===== src/rtl/mac_pkg.sv =====
// Shared types and helpers for the sequential binary-ifmap MAC.
// Default kernel/weight/accumulator sizes and the saturating clip used when MAC_SEQ_ACC_SAT_EN is defined.
package mac_pkg;

    localparam int K_DEF            = 5;
    localparam int FILTER_WIDTH_DEF = 8;
    localparam int OUTPUT_WIDTH_DEF = 12;

    typedef enum logic [1:0] {
        IDLE = 2'd0,
        ROW  = 2'd1,
        OUT  = 2'd2
    } mac_state_t;

    // Sign-extends the low w bits of v to 64 bits (w in 1..64).
    function automatic logic signed [63:0] sext64(input logic [63:0] v, input int unsigned w);
        logic signed [63:0] t;
        t = signed'(v << (64 - w));
        return t >>> (64 - w);
    endfunction

    // Clamps v to the signed range of an ow-bit two's-complement number (ow in 2..63).
    function automatic logic signed [63:0] sat_clip(input logic signed [63:0] v, input int unsigned ow);
        logic signed [63:0] hi;
        logic signed [63:0] lo;
        hi = (64'sd1 <<< (ow - 1)) - 64'sd1;
        lo = -hi - 64'sd1;
        if (v > hi) begin
            return hi;
        end else if (v < lo) begin
            return lo;
        end else begin
            return v;
        end
    endfunction

endpackage


===== src/rtl/mac_row_sum.sv =====
// Combinational gated sum of one kernel row: weight c contributes only when spike bit c is set.
// The sum is formed at OUTPUT_WIDTH and wraps modulo 2^OUTPUT_WIDTH.
module mac_row_sum
    import mac_pkg::*;
#(
    parameter int K            = K_DEF,
    parameter int FILTER_WIDTH = FILTER_WIDTH_DEF,
    parameter int OUTPUT_WIDTH = OUTPUT_WIDTH_DEF
) (
    input  logic        [K*FILTER_WIDTH-1:0] i_weights,
    input  logic        [K-1:0]              i_spikes,
    output logic signed [OUTPUT_WIDTH-1:0]   o_sum
);

    logic signed [FILTER_WIDTH-1:0] w_weight;
    logic signed [OUTPUT_WIDTH-1:0] w_sum;

    always_comb begin
        w_weight = '0;
        w_sum    = '0;
        for (int c = 0; c < K; c++) begin
            w_weight = i_weights[c*FILTER_WIDTH +: FILTER_WIDTH];
            if (i_spikes[c]) begin
                w_sum = w_sum + OUTPUT_WIDTH'(w_weight);
            end
        end
    end

    assign o_sum = w_sum;

endmodule


===== src/rtl/mac_seq_acc.sv =====
// Sequential KxK binary-ifmap MAC: one kernel row per cycle, psum accumulated over C_IN channels.
// Optional MAC_SEQ_ACC_SAT_EN: saturating row accumulation plus a sticky sat_flag output.
module mac_seq_acc
    import mac_pkg::*;
#(
    parameter int K            = K_DEF,
    parameter int FILTER_WIDTH = FILTER_WIDTH_DEF,
    parameter int OUTPUT_WIDTH = OUTPUT_WIDTH_DEF,
    parameter int C_IN         = 1
) (
    input  logic                           clk,
    input  logic                           rst_n,
    input  logic                           filt_valid,
    output logic                           filt_ready,
    input  logic [K*K*FILTER_WIDTH-1:0]    filt_data,
    input  logic                           ifmap_valid,
    output logic                           ifmap_ready,
    input  logic [K*K-1:0]                 ifmap_data,
    output logic                           out_valid,
    input  logic                           out_ready,
    output logic signed [OUTPUT_WIDTH-1:0] out_data
`ifdef MAC_SEQ_ACC_SAT_EN
    ,
    output logic                           sat_flag
`endif
);

    localparam int RW = (K > 1) ? $clog2(K) : 1;
    localparam int CW = (C_IN > 1) ? $clog2(C_IN) : 1;

    mac_state_t r_state;
    mac_state_t w_next;

    logic [RW-1:0]                          r_row;
    logic [CW-1:0]                          r_ch;
    logic signed [OUTPUT_WIDTH-1:0]         r_acc;
    logic [K-1:0][K*FILTER_WIDTH-1:0]       r_filt;
    logic [K-1:0][K-1:0]                    r_ifmap;
    logic                                   r_sat;

    logic                                   w_take;
    logic                                   w_last_row;
    logic                                   w_last_ch;
    logic                                   w_clip;
    logic signed [OUTPUT_WIDTH-1:0]         w_row_sum;
    logic signed [OUTPUT_WIDTH-1:0]         w_acc_sum;

    // Join semantics: both operands must be valid together, never while reset is held.
    assign w_take     = rst_n && (r_state == IDLE) && filt_valid && ifmap_valid;
    assign w_last_row = (r_row == RW'(K - 1));
    assign w_last_ch  = (r_ch == CW'(C_IN - 1));

    mac_row_sum #(
        .K            (K),
        .FILTER_WIDTH (FILTER_WIDTH),
        .OUTPUT_WIDTH (OUTPUT_WIDTH)
    ) u_row_sum (
        .i_weights (r_filt[r_row]),
        .i_spikes  (r_ifmap[r_row]),
        .o_sum     (w_row_sum)
    );

`ifdef MAC_SEQ_ACC_SAT_EN
    logic signed [63:0] w_wide_sum;
    logic signed [63:0] w_wide_clip;

    always_comb begin
        w_wide_sum  = sext64(64'(r_acc), OUTPUT_WIDTH) + sext64(64'(w_row_sum), OUTPUT_WIDTH);
        w_wide_clip = sat_clip(w_wide_sum, OUTPUT_WIDTH);
        w_clip      = (w_wide_clip != w_wide_sum);
        w_acc_sum   = OUTPUT_WIDTH'(w_wide_clip);
    end

    assign sat_flag = r_sat;
`else
    assign w_clip    = 1'b0;
    assign w_acc_sum = r_acc + w_row_sum;
`endif

    always_ff @(posedge clk) begin
        if (!rst_n) begin
            r_state <= IDLE;
        end else begin
            r_state <= w_next;
        end
    end

    always_comb begin
        w_next      = r_state;
        filt_ready  = w_take;
        ifmap_ready = w_take;
        out_valid   = 1'b0;
        case (r_state)
            IDLE: begin
                if (w_take) begin
                    w_next = ROW;
                end
            end
            ROW: begin
                if (w_last_row) begin
                    w_next = w_last_ch ? OUT : IDLE;
                end
            end
            OUT: begin
                out_valid = 1'b1;
                if (out_ready) begin
                    w_next = IDLE;
                end
            end
            default: w_next = IDLE;
        endcase
    end

    // Control and accumulator: cleared by reset so an aborted window leaves no residue.
    always_ff @(posedge clk) begin
        if (!rst_n) begin
            r_acc <= '0;
            r_row <= '0;
            r_ch  <= '0;
            r_sat <= 1'b0;
        end else begin
            case (r_state)
                IDLE: begin
                    if (w_take) begin
                        r_row <= '0;
                    end
                end
                ROW: begin
                    r_acc <= w_acc_sum;
                    if (w_clip) begin
                        r_sat <= 1'b1;
                    end
                    if (w_last_row) begin
                        r_row <= '0;
                        if (!w_last_ch) begin
                            r_ch <= r_ch + 1'b1;
                        end
                    end else begin
                        r_row <= r_row + 1'b1;
                    end
                end
                OUT: begin
                    if (out_ready) begin
                        r_acc <= '0;
                        r_ch  <= '0;
                        r_sat <= 1'b0;
                    end
                end
                default: ;
            endcase
        end
    end

    // Operand capture: only loaded on the accept cycle, so inputs are ignored in ROW/OUT.
    always_ff @(posedge clk) begin
        if (w_take) begin
            r_filt  <= filt_data;
            r_ifmap <= ifmap_data;
        end
    end

    assign out_data = r_acc;

endmodule


===== config.mk =====
export PLATFORM = ihp-sg13g2
export DESIGN_NAME = mac_seq_acc
export DESIGN_NICKNAME = d
export VERILOG_FILES = /design/src/rtl/mac_pkg.sv /design/src/rtl/mac_row_sum.sv /design/src/rtl/mac_seq_acc.sv
export SDC_FILE = /design/constraint.sdc
export NUM_CORES = 1
export LEC_CHECK = 0
export ABC_AREA = 1
export BUFFER_PORTS_ARGS = -buffer_cell sg13g2_buf_2
export CORE_MARGIN = 30
export CORE_UTILIZATION = 56
export DETAILED_ROUTE_END_ITERATION = 8
export PLACE_DENSITY = 0.86
export SLEW_MARGIN = 30
export SYNTH_ARGS = -nofsm -noshare
export SYNTH_HDL_FRONTEND = slang
export SYNTH_SLANG_ARGS = --single-unit

===== constraint.sdc =====
create_clock -name clk -period 4 [get_ports clk]
set_clock_uncertainty 0.1 [all_clocks]
set_input_delay 0.2 -clock clk [delete_from_list [all_inputs] [get_ports clk]]
set_output_delay 0.2 -clock clk [all_outputs]
set_load 0.02 [all_outputs]

===== ihp-sg13g2_excerpts/config.mk =====
# From ihp-sg13g2/config.mk (excerpt)
# A value set with ?= is a default, which the design's own settings replace.
export DONT_USE_CELLS += \
sg13g2_lgcp_1 \
sg13g2_sighold \
sg13g2_slgcp_1 \
sg13g2_dfrbp_2
export IO_PLACER_V ?= Metal2
export IO_PLACER_H ?= Metal3
export CORE_MARGIN ?= 17.5
export PLACE_DENSITY ?= 0.65
export MIN_ROUTING_LAYER    ?= Metal2
export MAX_ROUTING_LAYER    ?= Metal5

===== ihp-sg13g2_excerpts/tech.lef =====
# From ihp-sg13g2/lef/sg13g2_tech.lef (excerpt)
LAYER Metal2
  TYPE ROUTING ;
  DIRECTION VERTICAL ;
  PITCH 0.48 ;
  WIDTH 0.20 ;
END Metal2
LAYER Metal3
  TYPE ROUTING ;
  DIRECTION HORIZONTAL ;
  PITCH 0.42 ;
  WIDTH 0.20 ;
END Metal3
LAYER Metal4
  TYPE ROUTING ;
  DIRECTION VERTICAL ;
  PITCH 0.48 ;
  WIDTH 0.20 ;
END Metal4
LAYER Metal5
  TYPE ROUTING ;
  DIRECTION HORIZONTAL ;
  PITCH 0.42 ;
  WIDTH 0.20 ;
END Metal5
# From ihp-sg13g2/lef/sg13g2_stdcell.lef (excerpt)
SITE CoreSite
  CLASS CORE ;
  SIZE 0.48 BY 3.78 ;
END CoreSite

===== ihp-sg13g2_excerpts/setRC.tcl =====
# From ihp-sg13g2/setRC.tcl (excerpt)
# kohm/um and pF/um, for estimates until the routed wires are extracted.
set_layer_rc -layer Metal2 -resistance 2.53519E-03 -capacitance 1.69121E-04
set_layer_rc -layer Metal3 -resistance 1.54329E-03 -capacitance 1.82832E-04
set_layer_rc -layer Metal4 -resistance 6.31424E-04 -capacitance 1.66454E-04
set_layer_rc -layer Metal5 -resistance 6.84051E-04 -capacitance 8.57431E-05
set_wire_rc -signal -resistance 2.07259E-03 -capacitance 1.73072E-04
set_wire_rc -clock -resistance 2.48603E-03 -capacitance 1.44812E-04

===== ihp-sg13g2_excerpts/cells.lib =====
/* Excerpt of the cell library that the flow read, with its values unchanged. It holds, for a
   selection of cell families, the type with the most total area after synthesis (run 1). Some cells
   of the worst setup path after layout (run 1) are included. Delay tables are given for some arcs
   of that path, cut to the rows and columns near its slews and loads. Further tables are examples,
   with their first few index points only. Everything else is left out. */
/* ihp-sg13g2/lib/sg13g2_stdcell_typ_1p20V_25C.lib */
library (sg13g2_stdcell_typ_1p20V_25C) {
  delay_model : table_lookup;
  capacitive_load_unit (1,pf);
  leakage_power_unit : "1pW";
  time_unit : "1ns";
  voltage_unit : "1V";
  nom_temperature : 25;
  nom_voltage : 1.2;
  operating_conditions (sg13g2_stdcell_typ_1p20V_25C) {
    process : 1;
    temperature : 25;
    voltage : 1.2;
  }
  power_lut_template (POWER_7x7ds1) {
    variable_1 : input_transition_time;
    variable_2 : total_output_net_capacitance;
  }
  lu_table_template (TIMING_DELAY_7x7ds1) {
    variable_1 : input_net_transition;
    variable_2 : total_output_net_capacitance;
  }
  power_lut_template (passive_POWER_7x1ds1) {
    variable_1 : input_transition_time;
  }
  cell (sg13g2_a21oi_1) {
    area : 9.072;
    cell_leakage_power : 114.477;
    pin (Y) {
      direction : "output";
      function : "!((A1*A2)+B1)";
    }
    pin (A1) {
      direction : "input";
      capacitance : 0.00301392;
      rise_capacitance : 0.00298592;
      fall_capacitance : 0.00304192;
    }
    pin (A2) {
      direction : "input";
      capacitance : 0.00304949;
      rise_capacitance : 0.00309582;
      fall_capacitance : 0.00300316;
    }
    pin (B1) {
      direction : "input";
      capacitance : 0.00287829;
      rise_capacitance : 0.0029488;
      fall_capacitance : 0.00280779;
    }
  }
  cell (sg13g2_dfrbpq_1) {
    area : 48.9888;
    cell_leakage_power : 510.516;
    pin (Q) {
      direction : "output";
      function : "IQ";
    }
    pin (CLK) {
      direction : "input";
      capacitance : 0.00276968;
      rise_capacitance : 0.00296935;
      fall_capacitance : 0.00253673;
      internal_power () {
        rise_power (passive_POWER_7x1ds1) {
          index_1 ("0.0186, 0.0966");
          values ( \
            "0.0110468, 0.0106605" \
          );
        }
      }
    }
    pin (D) {
      direction : "input";
      capacitance : 0.00141962;
      rise_capacitance : 0.00140953;
      fall_capacitance : 0.00142972;
    }
    pin (RESET_B) {
      direction : "input";
      capacitance : 0.00508666;
      rise_capacitance : 0.00509659;
      fall_capacitance : 0.00507838;
    }
    ff (IQ,IQN) {
      clear : "RESET_B'";
      clocked_on : "CLK";
      next_state : "D";
    }
  }
  cell (sg13g2_dfrbpq_2) {
    area : 50.8032;
    pin (Q) {
      direction : "output";
      function : "IQ";
      timing () {
        related_pin : "CLK";
        timing_sense : non_unate;
        timing_type : rising_edge;
        cell_fall (TIMING_DELAY_7x7ds1) {
          index_1 ("0.0186, 0.0966");
          index_2 ("0.001, 0.0468, 0.078");
          values ( \
            "0.166796, 0.229169, 0.264228", \
            "0.204373, 0.266674, 0.301771" \
          );
        }
      }
    }
    pin (CLK) {
      direction : "input";
      capacitance : 0.00277906;
      rise_capacitance : 0.00297907;
      fall_capacitance : 0.00254571;
    }
    pin (D) {
      direction : "input";
      capacitance : 0.00142328;
      rise_capacitance : 0.00141333;
      fall_capacitance : 0.00143324;
    }
    pin (RESET_B) {
      direction : "input";
      capacitance : 0.00513072;
      rise_capacitance : 0.00514108;
      fall_capacitance : 0.00512209;
    }
    ff (IQ,IQN) {
      clear : "RESET_B'";
      clocked_on : "CLK";
      next_state : "D";
    }
  }
  cell (sg13g2_inv_4) {
    area : 10.8864;
    pin (Y) {
      direction : "output";
      function : "!(A)";
      timing () {
        related_pin : "A";
        timing_sense : negative_unate;
        timing_type : combinational;
        cell_rise (TIMING_DELAY_7x7ds1) {
          index_1 ("0.0186, 0.0966");
          index_2 ("0.001, 0.0936");
          values ( \
            "0.01671, 0.0844096", \
            "0.031066, 0.126824" \
          );
        }
      }
    }
    pin (A) {
      direction : "input";
      capacitance : 0.0112211;
      rise_capacitance : 0.0114223;
      fall_capacitance : 0.0110198;
    }
  }
  cell (sg13g2_mux2_1) {
    area : 18.144;
    cell_leakage_power : 246.339;
    pin (X) {
      direction : "output";
      function : "(!S*A0)+(S*A1)";
      internal_power () {
        related_pin : "S";
        rise_power (POWER_7x7ds1) {
          index_1 ("0.0186, 0.0966");
          index_2 ("0.001, 0.0234, 0.039");
          values ( \
            "0.00907677, 0.00945737, 0.00948487", \
            "0.00898543, 0.00934673, 0.00940513" \
          );
        }
      }
    }
    pin (A0) {
      direction : "input";
      capacitance : 0.00278055;
      rise_capacitance : 0.00282301;
      fall_capacitance : 0.00273808;
    }
    pin (A1) {
      direction : "input";
      capacitance : 0.00288461;
      rise_capacitance : 0.0029269;
      fall_capacitance : 0.00284232;
    }
    pin (S) {
      direction : "input";
      capacitance : 0.00505031;
      rise_capacitance : 0.00509659;
      fall_capacitance : 0.00500403;
    }
  }
  cell (sg13g2_nand2_1) {
    area : 7.2576;
    cell_leakage_power : 81.2456;
    pin (Y) {
      direction : "output";
      function : "!(A*B)";
    }
    pin (A) {
      direction : "input";
      capacitance : 0.00288593;
      rise_capacitance : 0.00292764;
      fall_capacitance : 0.00284422;
    }
    pin (B) {
      direction : "input";
      capacitance : 0.00297812;
      rise_capacitance : 0.00309603;
      fall_capacitance : 0.0028602;
    }
  }
  cell (sg13g2_nand3_1) {
    area : 9.072;
    pin (Y) {
      direction : "output";
      function : "!(A*B*C)";
      timing () {
        related_pin : "A";
        timing_sense : negative_unate;
        timing_type : combinational;
        cell_fall (TIMING_DELAY_7x7ds1) {
          index_1 ("0.0186, 0.0966");
          index_2 ("0.001, 0.0234");
          values ( \
            "0.0439296, 0.180243", \
            "0.0694206, 0.217081" \
          );
        }
      }
    }
    pin (A) {
      direction : "input";
      capacitance : 0.00287977;
      rise_capacitance : 0.00291574;
      fall_capacitance : 0.0028438;
    }
    pin (B) {
      direction : "input";
      capacitance : 0.00300949;
      rise_capacitance : 0.00311491;
      fall_capacitance : 0.00290407;
    }
    pin (C) {
      direction : "input";
      capacitance : 0.00297917;
      rise_capacitance : 0.00310025;
      fall_capacitance : 0.00285809;
    }
  }
  cell (sg13g2_nor2_1) {
    area : 7.2576;
    pin (Y) {
      direction : "output";
      function : "!(A+B)";
      timing () {
        related_pin : "B";
        timing_sense : negative_unate;
        timing_type : combinational;
        cell_rise (TIMING_DELAY_7x7ds1) {
          index_1 ("0.0186, 0.0966, 0.174");
          index_2 ("0.001, 0.0234, 0.039");
          values ( \
            "0.0354437, 0.167884, 0.257977", \
            "0.0583183, 0.203188, 0.293381", \
            "0.0706742, 0.236449, 0.327929" \
          );
        }
      }
    }
    pin (A) {
      direction : "input";
      capacitance : 0.00304068;
      rise_capacitance : 0.00301218;
      fall_capacitance : 0.00306918;
    }
    pin (B) {
      direction : "input";
      capacitance : 0.00291906;
      rise_capacitance : 0.00299277;
      fall_capacitance : 0.00284534;
    }
  }
  cell (sg13g2_o21ai_1) {
    area : 9.072;
    pin (Y) {
      direction : "output";
      function : "!((A1+A2)*B1)";
      timing () {
        related_pin : "A1";
        timing_sense : negative_unate;
        timing_type : combinational;
        cell_rise (TIMING_DELAY_7x7ds1) {
          index_1 ("0.0966, 0.174");
          index_2 ("0.001, 0.0234");
          values ( \
            "0.0953483, 0.256032", \
            "0.113884, 0.283765" \
          );
        }
      }
    }
    pin (A1) {
      direction : "input";
      capacitance : 0.00337155;
      rise_capacitance : 0.00346418;
      fall_capacitance : 0.00327892;
    }
    pin (A2) {
      direction : "input";
      capacitance : 0.0033406;
      rise_capacitance : 0.00352754;
      fall_capacitance : 0.00315366;
    }
    pin (B1) {
      direction : "input";
      capacitance : 0.00320963;
      rise_capacitance : 0.00329962;
      fall_capacitance : 0.00311964;
    }
  }
}

* Word level (Yosys, flattened, before mapping)
Index checks and enable logic that the tools add are counted.
Cells by class: add/subtract/negate cells 7, order comparisons 1, equal/unequal tests 6, multiplexer cells 24, reductions and logical operators 10
Operators with widths (count):
- $bmux W40 S3 | 1
- $mux W12 | 6
- $add A12 B8 Y12 | 4
- $mux W40 | 1
- $pmux W12 S2 | 1
- $bmux W5 S3 | 1
- $add A12 B12 Y12 | 1
- $mux W2 | 4
- $mux W3 | 2
- $ne A2 B2 Y1 const B | 3
- $pmux W2 S3 | 1
- $pmux W3 S2 | 1
- $reduce_and A3 Y1 | 2
- $mux W5 | 1
- $lt A3 B4 Y1 const B | 1
- $mux W1 | 4
- $reduce_and A2 Y1 | 2
- $reduce_bool A2 Y1 | 2
- $add A3 B1 Y3 const B | 1
- $eq A3 B3 Y1 const B | 1
- $logic_and A1 B1 Y1 | 3
- $eq A2 B1 Y1 const B | 1
- $eq A2 B2 Y1 const B | 1
- $logic_not A2 Y1 | 1
- 2 further kinds | 2
Storage, ports and cells: register bits 243

* Logic depth before layout (Yosys ltp)
Gate-level depths: netlist (run 1).
depth in word-level cells 13, mapped depth 55

* Hierarchy
Synthesis (run 1) repeated with hierarchy kept, for this count alone.
Second synthesis, totals: cells, all modules 1674, area total of the unflattened synthesis 24726.5 µm²
Modules (own cells, without submodules):
- mac_seq_acc | instances 1, cells an instance 1238, area an instance 20783.8 µm², seq. area each 11855.3 µm²
- mac_row_sum | instances 1, cells an instance 436, area an instance 3942.7 µm², seq. area each 0.0 µm²

* Worst setup path before layout (run 1)
No wires, ideal clock.
kind register -> register, from register r_row[1], to register r_acc[11], in the netlist out_data[11], library setup time 0.123 ns, arrival 3.194 ns, required time 3.777 ns, setup slack 0.583 ns, stages on the path, launching flop included 46, clock period less this slack 3.417 ns, cell sequence dfrbpq_1 -> buf_8 -> nand2_1 -> buf_4 -> inv_2 -> a22oi_1 -> nand2_1 -> a22oi_1 -> xor2_1 -> nand2_2 -> nand2_2 -> nand2_2 -> nand2_2 -> nand2_2 -> nand2_1 -> nand2_2 -> nand2_2 -> nand2_2 -> (+10 left out) -> buf_1 -> xnor2_1 -> nand2_1 -> nand2_1 -> nand2_1 -> nand2_1 -> nand2_1 -> nand2_1 -> nand2_2 -> o21ai_1 -> nand2_2 -> xor2_1 -> nand2_2 -> nand2_2 -> nand2_2 -> nand3_1 -> nand3_1 -> a21oi_1
Between the ends: word-level cells in the longest chain between the ends 13
RTL lines:
- start: declaration | RTL line mac_seq_acc.sv:34 | logic [RW-1:0] r_row;
- start signal: assignment | RTL line mac_seq_acc.sv:139 | r_row <= r_row + 1'b1;
- $bmux W40 S3 or $bmux W5 S3 (tied branches) | RTL line mac_seq_acc.sv:58, mac_seq_acc.sv:59
- $mux W40 (not written as such) or $mux W5 (tied branches) | RTL line mac_seq_acc.sv:58, mac_seq_acc.sv:59
- $mux W12 | RTL line mac_row_sum.sv:23 | if (i_spikes[c]) begin
- $add A12 B8 Y12 | RTL line mac_row_sum.sv:24 | w_sum = w_sum + OUTPUT_WIDTH'(w_weight);
- $mux W12 | RTL line mac_row_sum.sv:23
- $add A12 B8 Y12 | RTL line mac_row_sum.sv:24
- $mux W12 | RTL line mac_row_sum.sv:23
- $add A12 B8 Y12 | RTL line mac_row_sum.sv:24
- $mux W12 | RTL line mac_row_sum.sv:23
- $add A12 B8 Y12 | RTL line mac_row_sum.sv:24
- $mux W12 (*) | RTL line mac_row_sum.sv:23
- $add A12 B12 Y12 (*) | RTL line mac_seq_acc.sv:77 | assign w_acc_sum = r_acc + w_row_sum;
- $pmux W12 S2 (*) | RTL line mac_seq_acc.sv:122 | case (r_state)
- end signal: assignment | RTL line mac_seq_acc.sv:129 | r_acc <= w_acc_sum;
- end: declaration | RTL line mac_seq_acc.sv:36 | logic signed [OUTPUT_WIDTH-1:0] r_acc;
Mark *: on every way between the ends. The rest lies on a longest branch, timed or not. The select of a mux whose other input is x is not followed. A chain may end at the register's enable or synchronous reset.

* Final worst setup path (run 1)
from register r_row[0], to register r_acc[11], in the netlist out_data[11]
The elaborated chain is that of the path after synthesis.

* Cells and area after synthesis (run 1), for the excerpt's cell types
Instances and area:
- dfrbpq_1 | count 242, total area 11855.3 µm²
- mux2_1 | count 142, total area 2576.4 µm²
- nand2_1 | count 234, total area 1698.3 µm²
- nand3_1 | count 149, total area 1351.7 µm²
- a21oi_1 | count 134, total area 1215.6 µm²
- nor2_1 | count 142, total area 1030.6 µm²
- o21ai_1 | count 38, total area 344.7 µm²
- inv_4 | count 2, total area 21.8 µm²
- types not in the excerpt (24) | count 520, total area 4542.4 µm²
- total | count 1603, total area 24636.9 µm²

* Cell delays on the worst setup path of the routed design (run 1)
Extracted parasitics: loads include the wires, and delays are computed at the effective capacitance, not at the whole load.
Launch: kind register -> register, clock arrival at the launching flip-flop 0.2917 ns
Arc by arc:
- dfrbpq_2 | timing arc CLK to Q, edge in and out rise to fall, wire delay to the input 0.0000 ns, input slew 0.0261 ns, output load 0.0483 pF, cell delay 0.2342 ns
- inv_4 | timing arc A to Y, edge in and out fall to rise, wire delay to the input 0.0006 ns, input slew 0.0830 ns, output load 0.0268 pF, cell delay 0.0536 ns
- nand2_2 | timing arc A to Y, edge in and out rise to fall, wire delay to the input 0.0004 ns, input slew 0.0440 ns, output load 0.0253 pF, cell delay 0.0914 ns
- buf_8 | timing arc A to X, edge in and out fall to fall, wire delay to the input 0.0004 ns, input slew 0.0905 ns, output load 0.0646 pF, cell delay 0.1189 ns
- nor2_1 | timing arc B to Y, edge in and out fall to rise, wire delay to the input 0.0022 ns, input slew 0.0407 ns, output load 0.0136 pF, cell delay 0.1185 ns
- nor2_1 | timing arc B to Y, edge in and out rise to fall, wire delay to the input 0.0004 ns, input slew 0.1296 ns, output load 0.0124 pF, cell delay 0.0917 ns
- nand2_2 | timing arc B to Y, edge in and out fall to rise, wire delay to the input 0.0003 ns, input slew 0.0660 ns, output load 0.0121 pF, cell delay 0.0579 ns
- nand2_2 | timing arc A to Y, edge in and out rise to fall, wire delay to the input 0.0002 ns, input slew 0.0448 ns, output load 0.0094 pF, cell delay 0.0544 ns
- nand2_2 | timing arc A to Y, edge in and out fall to rise, wire delay to the input 0.0001 ns, input slew 0.0548 ns, output load 0.0144 pF, cell delay 0.0517 ns
- nand3_1 | timing arc A to Y, edge in and out rise to fall, wire delay to the input 0.0001 ns, input slew 0.0480 ns, output load 0.0132 pF, cell delay 0.1297 ns
- o21ai_1 | timing arc A1 to Y, edge in and out fall to rise, wire delay to the input 0.0002 ns, input slew 0.1300 ns, output load 0.0139 pF, cell delay 0.1981 ns
- nand2_2 | timing arc A to Y, edge in and out rise to fall, wire delay to the input 0.0002 ns, input slew 0.1714 ns, output load 0.0177 pF, cell delay 0.1125 ns
- (+23 left out)
- nand2_2 | timing arc A to Y, edge in and out fall to rise, wire delay to the input 0.0001 ns, input slew 0.0571 ns, output load 0.0077 pF, cell delay 0.0410 ns
- nand2_2 | timing arc A to Y, edge in and out rise to fall, wire delay to the input 0.0001 ns, input slew 0.0442 ns, output load 0.0082 pF, cell delay 0.0515 ns
- o21ai_1 | timing arc A2 to Y, edge in and out fall to rise, wire delay to the input 0.0000 ns, input slew 0.0406 ns, output load 0.0136 pF, cell delay 0.1563 ns
- nand2_2 | timing arc A to Y, edge in and out rise to fall, wire delay to the input 0.0002 ns, input slew 0.1687 ns, output load 0.0087 pF, cell delay 0.0838 ns
- xor2_1 | timing arc B to X, edge in and out fall to fall, wire delay to the input 0.0000 ns, input slew 0.0608 ns, output load 0.0112 pF, cell delay 0.1258 ns
- nand2_2 | timing arc A to Y, edge in and out fall to rise, wire delay to the input 0.0001 ns, input slew 0.0866 ns, output load 0.0075 pF, cell delay 0.0490 ns
- nand2_2 | timing arc A to Y, edge in and out rise to fall, wire delay to the input 0.0001 ns, input slew 0.0377 ns, output load 0.0145 pF, cell delay 0.0639 ns
- nand2_2 | timing arc A to Y, edge in and out fall to rise, wire delay to the input 0.0001 ns, input slew 0.0558 ns, output load 0.0106 pF, cell delay 0.0455 ns
- nand2_2 | timing arc A to Y, edge in and out rise to fall, wire delay to the input 0.0001 ns, input slew 0.0499 ns, output load 0.0066 pF, cell delay 0.0494 ns
- nand2_2 | timing arc A to Y, edge in and out fall to rise, wire delay to the input 0.0001 ns, input slew 0.0366 ns, output load 0.0041 pF, cell delay 0.0296 ns
- nand3_1 | timing arc B to Y, edge in and out rise to fall, wire delay to the input 0.0000 ns, input slew 0.0358 ns, output load 0.0039 pF, cell delay 0.0768 ns
- a21oi_1 | timing arc A2 to Y, edge in and out fall to rise, wire delay to the input 0.0000 ns, input slew 0.0811 ns, output load 0.0027 pF, cell delay 0.0876 ns
At the end point: arrival 4.3528 ns, required time 4.0633 ns, setup slack -0.2895 ns

==> results of run 1 <==
[layout make-up]
cell class                 instances  area, µm²
sequential                       242      11900
multi-input combinational       1090      11300
fill                            1570       8860
timing repair buffer             629       7000
tie                              242       1760
clock buffer                      42       1710
inverter                         190       1060
[cell usage in the layout, fill, tap and decap left out, types with 2 or more instances in the layout]
| cell | synthesis | layout |
|---|---|---|
| nand2_2 | 78 | 114 |
| inv_1 | 186 | 183 |
| dlygate4sd3_1 | 0 | 206 |
| nand3_1 | 149 | 149 |
| a21oi_1 | 134 | 130 |
| o21ai_1 | 38 | 38 |
| nor4_1 | 2 | 2 |
| buf_2 | 7 | 259 |
| nor2_1 | 142 | 127 |
| dfrbpq_2 | 0 | 2 |
| nor2b_2 | 0 | 2 |
| nand2b_1 | 16 | 16 |
| nor2b_1 | 5 | 3 |
| nand4_1 | 4 | 4 |
| nor3_1 | 4 | 4 |
| a21oi_2 | 4 | 8 |
| nand3b_1 | 5 | 5 |
| xnor2_1 | 16 | 16 |
| buf_8 | 3 | 14 |
| mux2_1 | 142 | 142 |
| nor2_2 | 3 | 18 |
| a21o_1 | 9 | 9 |
| tiehi | 1 | 242 |
| a22oi_1 | 70 | 70 |
| inv_4 | 2 | 3 |
| inv_2 | 2 | 4 |
| buf_16 | 0 | 33 |
| buf_4 | 4 | 2 |
| dfrbpq_1 | 242 | 240 |
| and2_1 | 12 | 12 |
| buf_1 | 66 | 157 |
| nand2_1 | 234 | 198 |
| a221oi_1 | 14 | 14 |
| xor2_1 | 7 | 7 |
[flip-flops by register name, indices dropped and copies added (netlist names)]
register	count
r_state	2
r_row	3
out_data	12
r_ifmap	25
r_filt	200
[worst max-delay path by stage]
stage              from      endpoint  slack, ns  cells after the start
2_1_floorplan  r_row[1]  out_data[11]       0.58                     45
3_3_place_gp   r_row[1]  out_data[11]       0.09                     44
3_5_place_dp   r_row[1]  out_data[11]      -0.13                     43
4_1_cts        r_row[1]  out_data[11]     0.0005                     46
5_1_grt        r_row[0]  out_data[11]      -0.60                     47
6_report       r_row[0]  out_data[11]      -0.29                     46
[kinds of logic after synthesis]
group | count (synthesis) | synth area share
buf+inv | 270 | 0.0698
simple gates | 656 | 0.221
flops | 242 | 0.481
compound gates | 269 | 0.109
xor+xnor | 23 | 0.0136
mux | 142 | 0.105
other cells | 1 | 0.000295
[per-layer routing]
metal	up-vias	track usage	share of wire
Metal5	-	0	0.0018
Metal3	1303	0.182	0.37
Metal2	7316	0.348	0.48
Metal4	28	0.0334	0.15
Metal1	6945	-	-
[worst min-delay path: stages]
cell,delay [ns]
buf_2,0.06
nor2_1,0.04
a21oi_1,0.05
[power breakdown]
part / internal [W] / switching (W)
logic: 0.00126 / 0.00187
registers: 0.00386 / 0.000232
clock network: 0.00136 / 0.000798
[synthesized netlist by cell type (all sizes together)]
cell	count
xnor2	16
nand3	149
nor2b	5
nor4	2
and3	1
buf	80
nor3	4
nor2	145
nand4	4
a221oi	14
dfrbpq	242
mux2	142
nand2b	16
a22oi	70
o21ai	38
tiehi	1
nand3b	5
xor2	7
or2	1
inv	190
a21oi	138
and2	12
nand2	312
a21o	9
[stage by stage]
| stage | setup TNS (ns) | cells |
|---|---|---|
| CTS | 0 | 2368 |
| finish | -0.812 | 2435 |
| global route | -2.18 | 2435 |
| detailed placement | -0.181 | 2122 |
| floorplan | 0 | 1844 |
| global placement | 0 | 2122 |
[timing repair]
action | CTS | global route
setup buffers | 11 | 56
pin swaps | 8 | 54
endpoints found under the hold margin | 193 | 13
setup endpoints to repair | 3 | 7
gates resized for setup | 14 | 69
hold buffers | 193 | 13
==> metrics.txt, run 1 <==
total of max-cap violations=0; top cells by area, synth=dfrbpq_1 48%, mux2_1 10%, nand2_1 6.9%; Die Height=270 µm; Placer Congestion=0.585; CTS Sinks=242; Synth cell types=32; flop2flop setup slack=-0.29 ns; WP data required=4.06 ns; layout cell share with drive strength beyond 1=0.189; final setup margin=-0.290 ns; DRC violations left=0; #FFs+latches synth=242; Final Instance Area=0.0347 mm²; Metal4 routed WL=12200 µm; vias in the first global route=14171; Crit. End Element=flip-flop; Worst path most repeated cell=nand2_2; crit path max-delay cell type=dfrbpq_2; Placed Area=0.0288 mm²; outcome=finished, violations left; sequential share of the synthesized area=0.481; routed wire length per instance=33.7 µm; CTS tree=done; drt pass-1 iters=5; RSZ-0062 raised after global routing=yes; total track usage=0.135; Die ar.=0.0728 mm²; Min-Delay Endpoint=r_filt[0]; Arr. time, crit path=4.35 ns; Yosys Warn Count=1; Syn Inst Count=1603; pwr/cell area=271 mW/mm²; via count=15592; initial antenna violation count=0; Starting Density=0.566; global-route wire length before repair=111000 µm; Finished Core Util=0.796; # IOs=245; cell taking the most area after synthesis=dfrbpq_1; Peak supply drop=0.00649 V; synthesized area per cell=15.4 µm²; largest net degree at the start of global routing=9; HP Class=primary input to flip-flop; Die W=270 µm; Ant. Diodes=0; worst r2r dst=out_data[11]; worst hold slack=0.0199 ns; H-tree Lvls=3; Post-Route WL=82000 µm; fmax=0.233 GHz; CP bufs+invs=3; violation count after the first detailed-route iteration=1634; Congestion Overflow GR=0; vias per cell=6.40; pin slew with the least headroom to its limit=0.376 ns; Leakage=886 nW; Pins Over Slew Limit=0; DP HPWL=50600 µm; Setup-failing EPs final=4; Max Root-Sink Buffers=3; CP max FO=8; failing checks=negative setup slack; Critical Path Max Stage Delay=0.23 ns; delay-heaviest family, CP=simple AND/OR/NAND/NOR gates; total power=0.00938 W; mapped cell area=0.0246 mm²; Tap Count=0; clock root buffer=buf_8; slew margin rel.=0.850; port bufs=244; final worst-path cycle share=1.07; Worst-Skew Late Latency=0.30 ns; P&R area growth vs syn=40.6%; Metal2 wire length=39000 µm; pins over their fanout limit=0; fin crit period=4.29 ns; worst hold start=filt_data[0]; Final nets=2665; type of the worst setup path=flip-flop to flip-flop; crit path launch type=flip-flop; register clock-pin slew on the reported worst setup and hold paths=0.03 ns; FP Rows=55; worst r2r src=r_row[0]; Post-DRT Antenna Nets=0; final hold vios=0; pre-CTS setup slack=-0.128 ns; WHS Path Cells=3; routed wl Metal3=30600 µm; CTS Buf Count=40; worst r2r path cells=46; area of the core=0.0435 mm²; post-synth top area share=0.481
Note: power is estimated with default switching activity, not from simulation.
==> run 2, diff against run 1 <==
--- a/config.mk
+++ b/config.mk
@@ -11,6 +11,7 @@
 export CORE_UTILIZATION = 56
 export DETAILED_ROUTE_END_ITERATION = 8
 export PLACE_DENSITY = 0.86
+export SKIP_LAST_GASP = 1
 export SLEW_MARGIN = 30
 export SYNTH_ARGS = -nofsm -noshare
 export SYNTH_HDL_FRONTEND = slang
==> metrics.txt, run 2 (synthesis results as in run 1) <==
global-route wire length before repair=111000 µm; Crit. End Element=flip-flop; max FFs per register=200; pins over their fanout limit=0; H-tree Lvls=3; worst r2r src=r_row[1]; outcome=finished, violations left; P&R area growth vs syn=40.6%; largest net degree at the start of global routing=9; pin slew with the least headroom to its limit=0.382 ns; Post-Route WL=82000 µm; Crit. Startpoint=r_row[1]; fmax=0.233 GHz; total track usage=0.135; clock root buffer=buf_8; register clock-pin slew on the reported worst setup and hold paths=0.03 ns; Worst path most repeated cell=nand2_2; most common cell after layout, fill and taps aside=buf_2; Starting Density=0.566; layout cell share with drive strength beyond 1=0.188; fin crit period=4.29 ns; WP data required=4.06 ns; failing checks=negative setup slack; area of the core=0.0435 mm²; crit path max-delay cell type=dfrbpq_2; Pins Over Slew Limit=0; violation count after the first detailed-route iteration=1634; Largest Register=r_filt; final hold vios=0; slew margin rel.=0.848; final worst-path cycle share=1.07; Worst-Skew Late Latency=0.30 ns; DRC violations left=0; Cell Count, Final, Fillers Out=2435; total power=0.00938 W; port bufs=244; CTS tree=done; # IOs=245; CTS Sinks=242; Final nets=2665; total of max-cap violations=0; Peak supply drop=0.00643 V; vias in the first global route=14171; setup TNS=-0.819 ns; worst hold slack=0.0202 ns; Placer Congestion=0.585; initial antenna violation count=0; DP HPWL=50600 µm; Die ar.=0.0728 mm²; HP Class=primary input to flip-flop; Leakage=886 nW; worst hold start=filt_data[0]; Placed Cells=2122; Tap Count=0; CP max FO=7; Max Root-Sink Buffers=3; final setup margin=-0.290 ns; Die Height=270 µm; RSZ-0062 raised after global routing=yes; crit path launch type=flip-flop; most frequent cells in the layout=259 x buf_2, 242 x tiehi, 240 x dfrbpq_1, 206 x dlygate4sd3_1, 199 x nand2_1; Congestion Overflow GR=0; Post-DRT Antenna Nets=0; CTS Buf Count=40; Die W=270 µm; drt pass-1 iters=5; Setup-failing EPs final=4; type of the worst setup path=flip-flop to flip-flop; Critical Path Max Stage Delay=0.23 ns; Ant. Diodes=0; vias per cell=6.41; routed wire length per instance=33.7 µm; Arr. time, crit path=4.35 ns; pwr/cell area=271 mW/mm²; FP Rows=55; pre-CTS setup slack=-0.128 ns; via count=15598
==> run 2: path summary, 6_finish.rpt <==
check,end,slack [ns],cells past startpoint
worst max-delay path,out_data[11],-0.29,48
worst max register to register,out_data[11],-0.29,48
worst min-delay path,r_filt[0],0.02,3
worst min register to register,r_ifmap[6],0.19,2
==> run 2: routing by layer <==
layer / vias to the layer above / wire, µm / GRT usage / part of all wire
Metal5: - / 147 / 0 / 0.0018
Metal4: 30 / 12200 / 0.0334 / 0.15
Metal3: 1306 / 30600 / 0.182 / 0.37
Metal2: 7323 / 39100 / 0.348 / 0.48
Metal1: 6939 / - / - / -
==> run 2: critical path, delay by kind of cell (launching register included) <==
kind / cells / cell delay [ns]
AO/OA/AOI/OAI: 3 / 0.45
flip-flops: 1 / 0.23
buffers and inverters: 4 / 0.36
AND/OR/NAND/NOR: 39 / 2.77
XOR/XNOR: 2 / 0.24
==> run 2: per-stage QoR <==
step / utilization / area (µm²)
finish: 0.796 / 34600
detailed placement: 0.661 / 28800
global placement: 0.661 / 28800
global route: 0.796 / 34600
CTS: 0.776 / 33800
floorplan: - / 26400
==> run 2: final cells by class <==
cell class              count  area, µm²
flip-flops and latches    242      11900
multi-input cells        1090      11300
fillers                  1570       8860
repair buffers            629       7000
tie cells                 242       1760
clock buffers              42       1710
inverters                 190       1060
==> run 2: where the power goes <==
| group | switching (W) | total (W) | internal [W] |
|---|---|---|---|
| registers | 0.000232 | 0.00409 | 0.00386 |
| clock network | 0.000797 | 0.00216 | 0.00136 |
| logic | 0.00187 | 0.00313 | 0.00126 |
==> run 2: what timing repair did <==
action,in CTS,in global routing
gates cloned,0,0
hold buffers,193,13
gates resized for setup,14,68
endpoints found under the setup margin,3,7
pin swaps,8,54
setup buffers,11,56
hold endpoints to repair,193,13
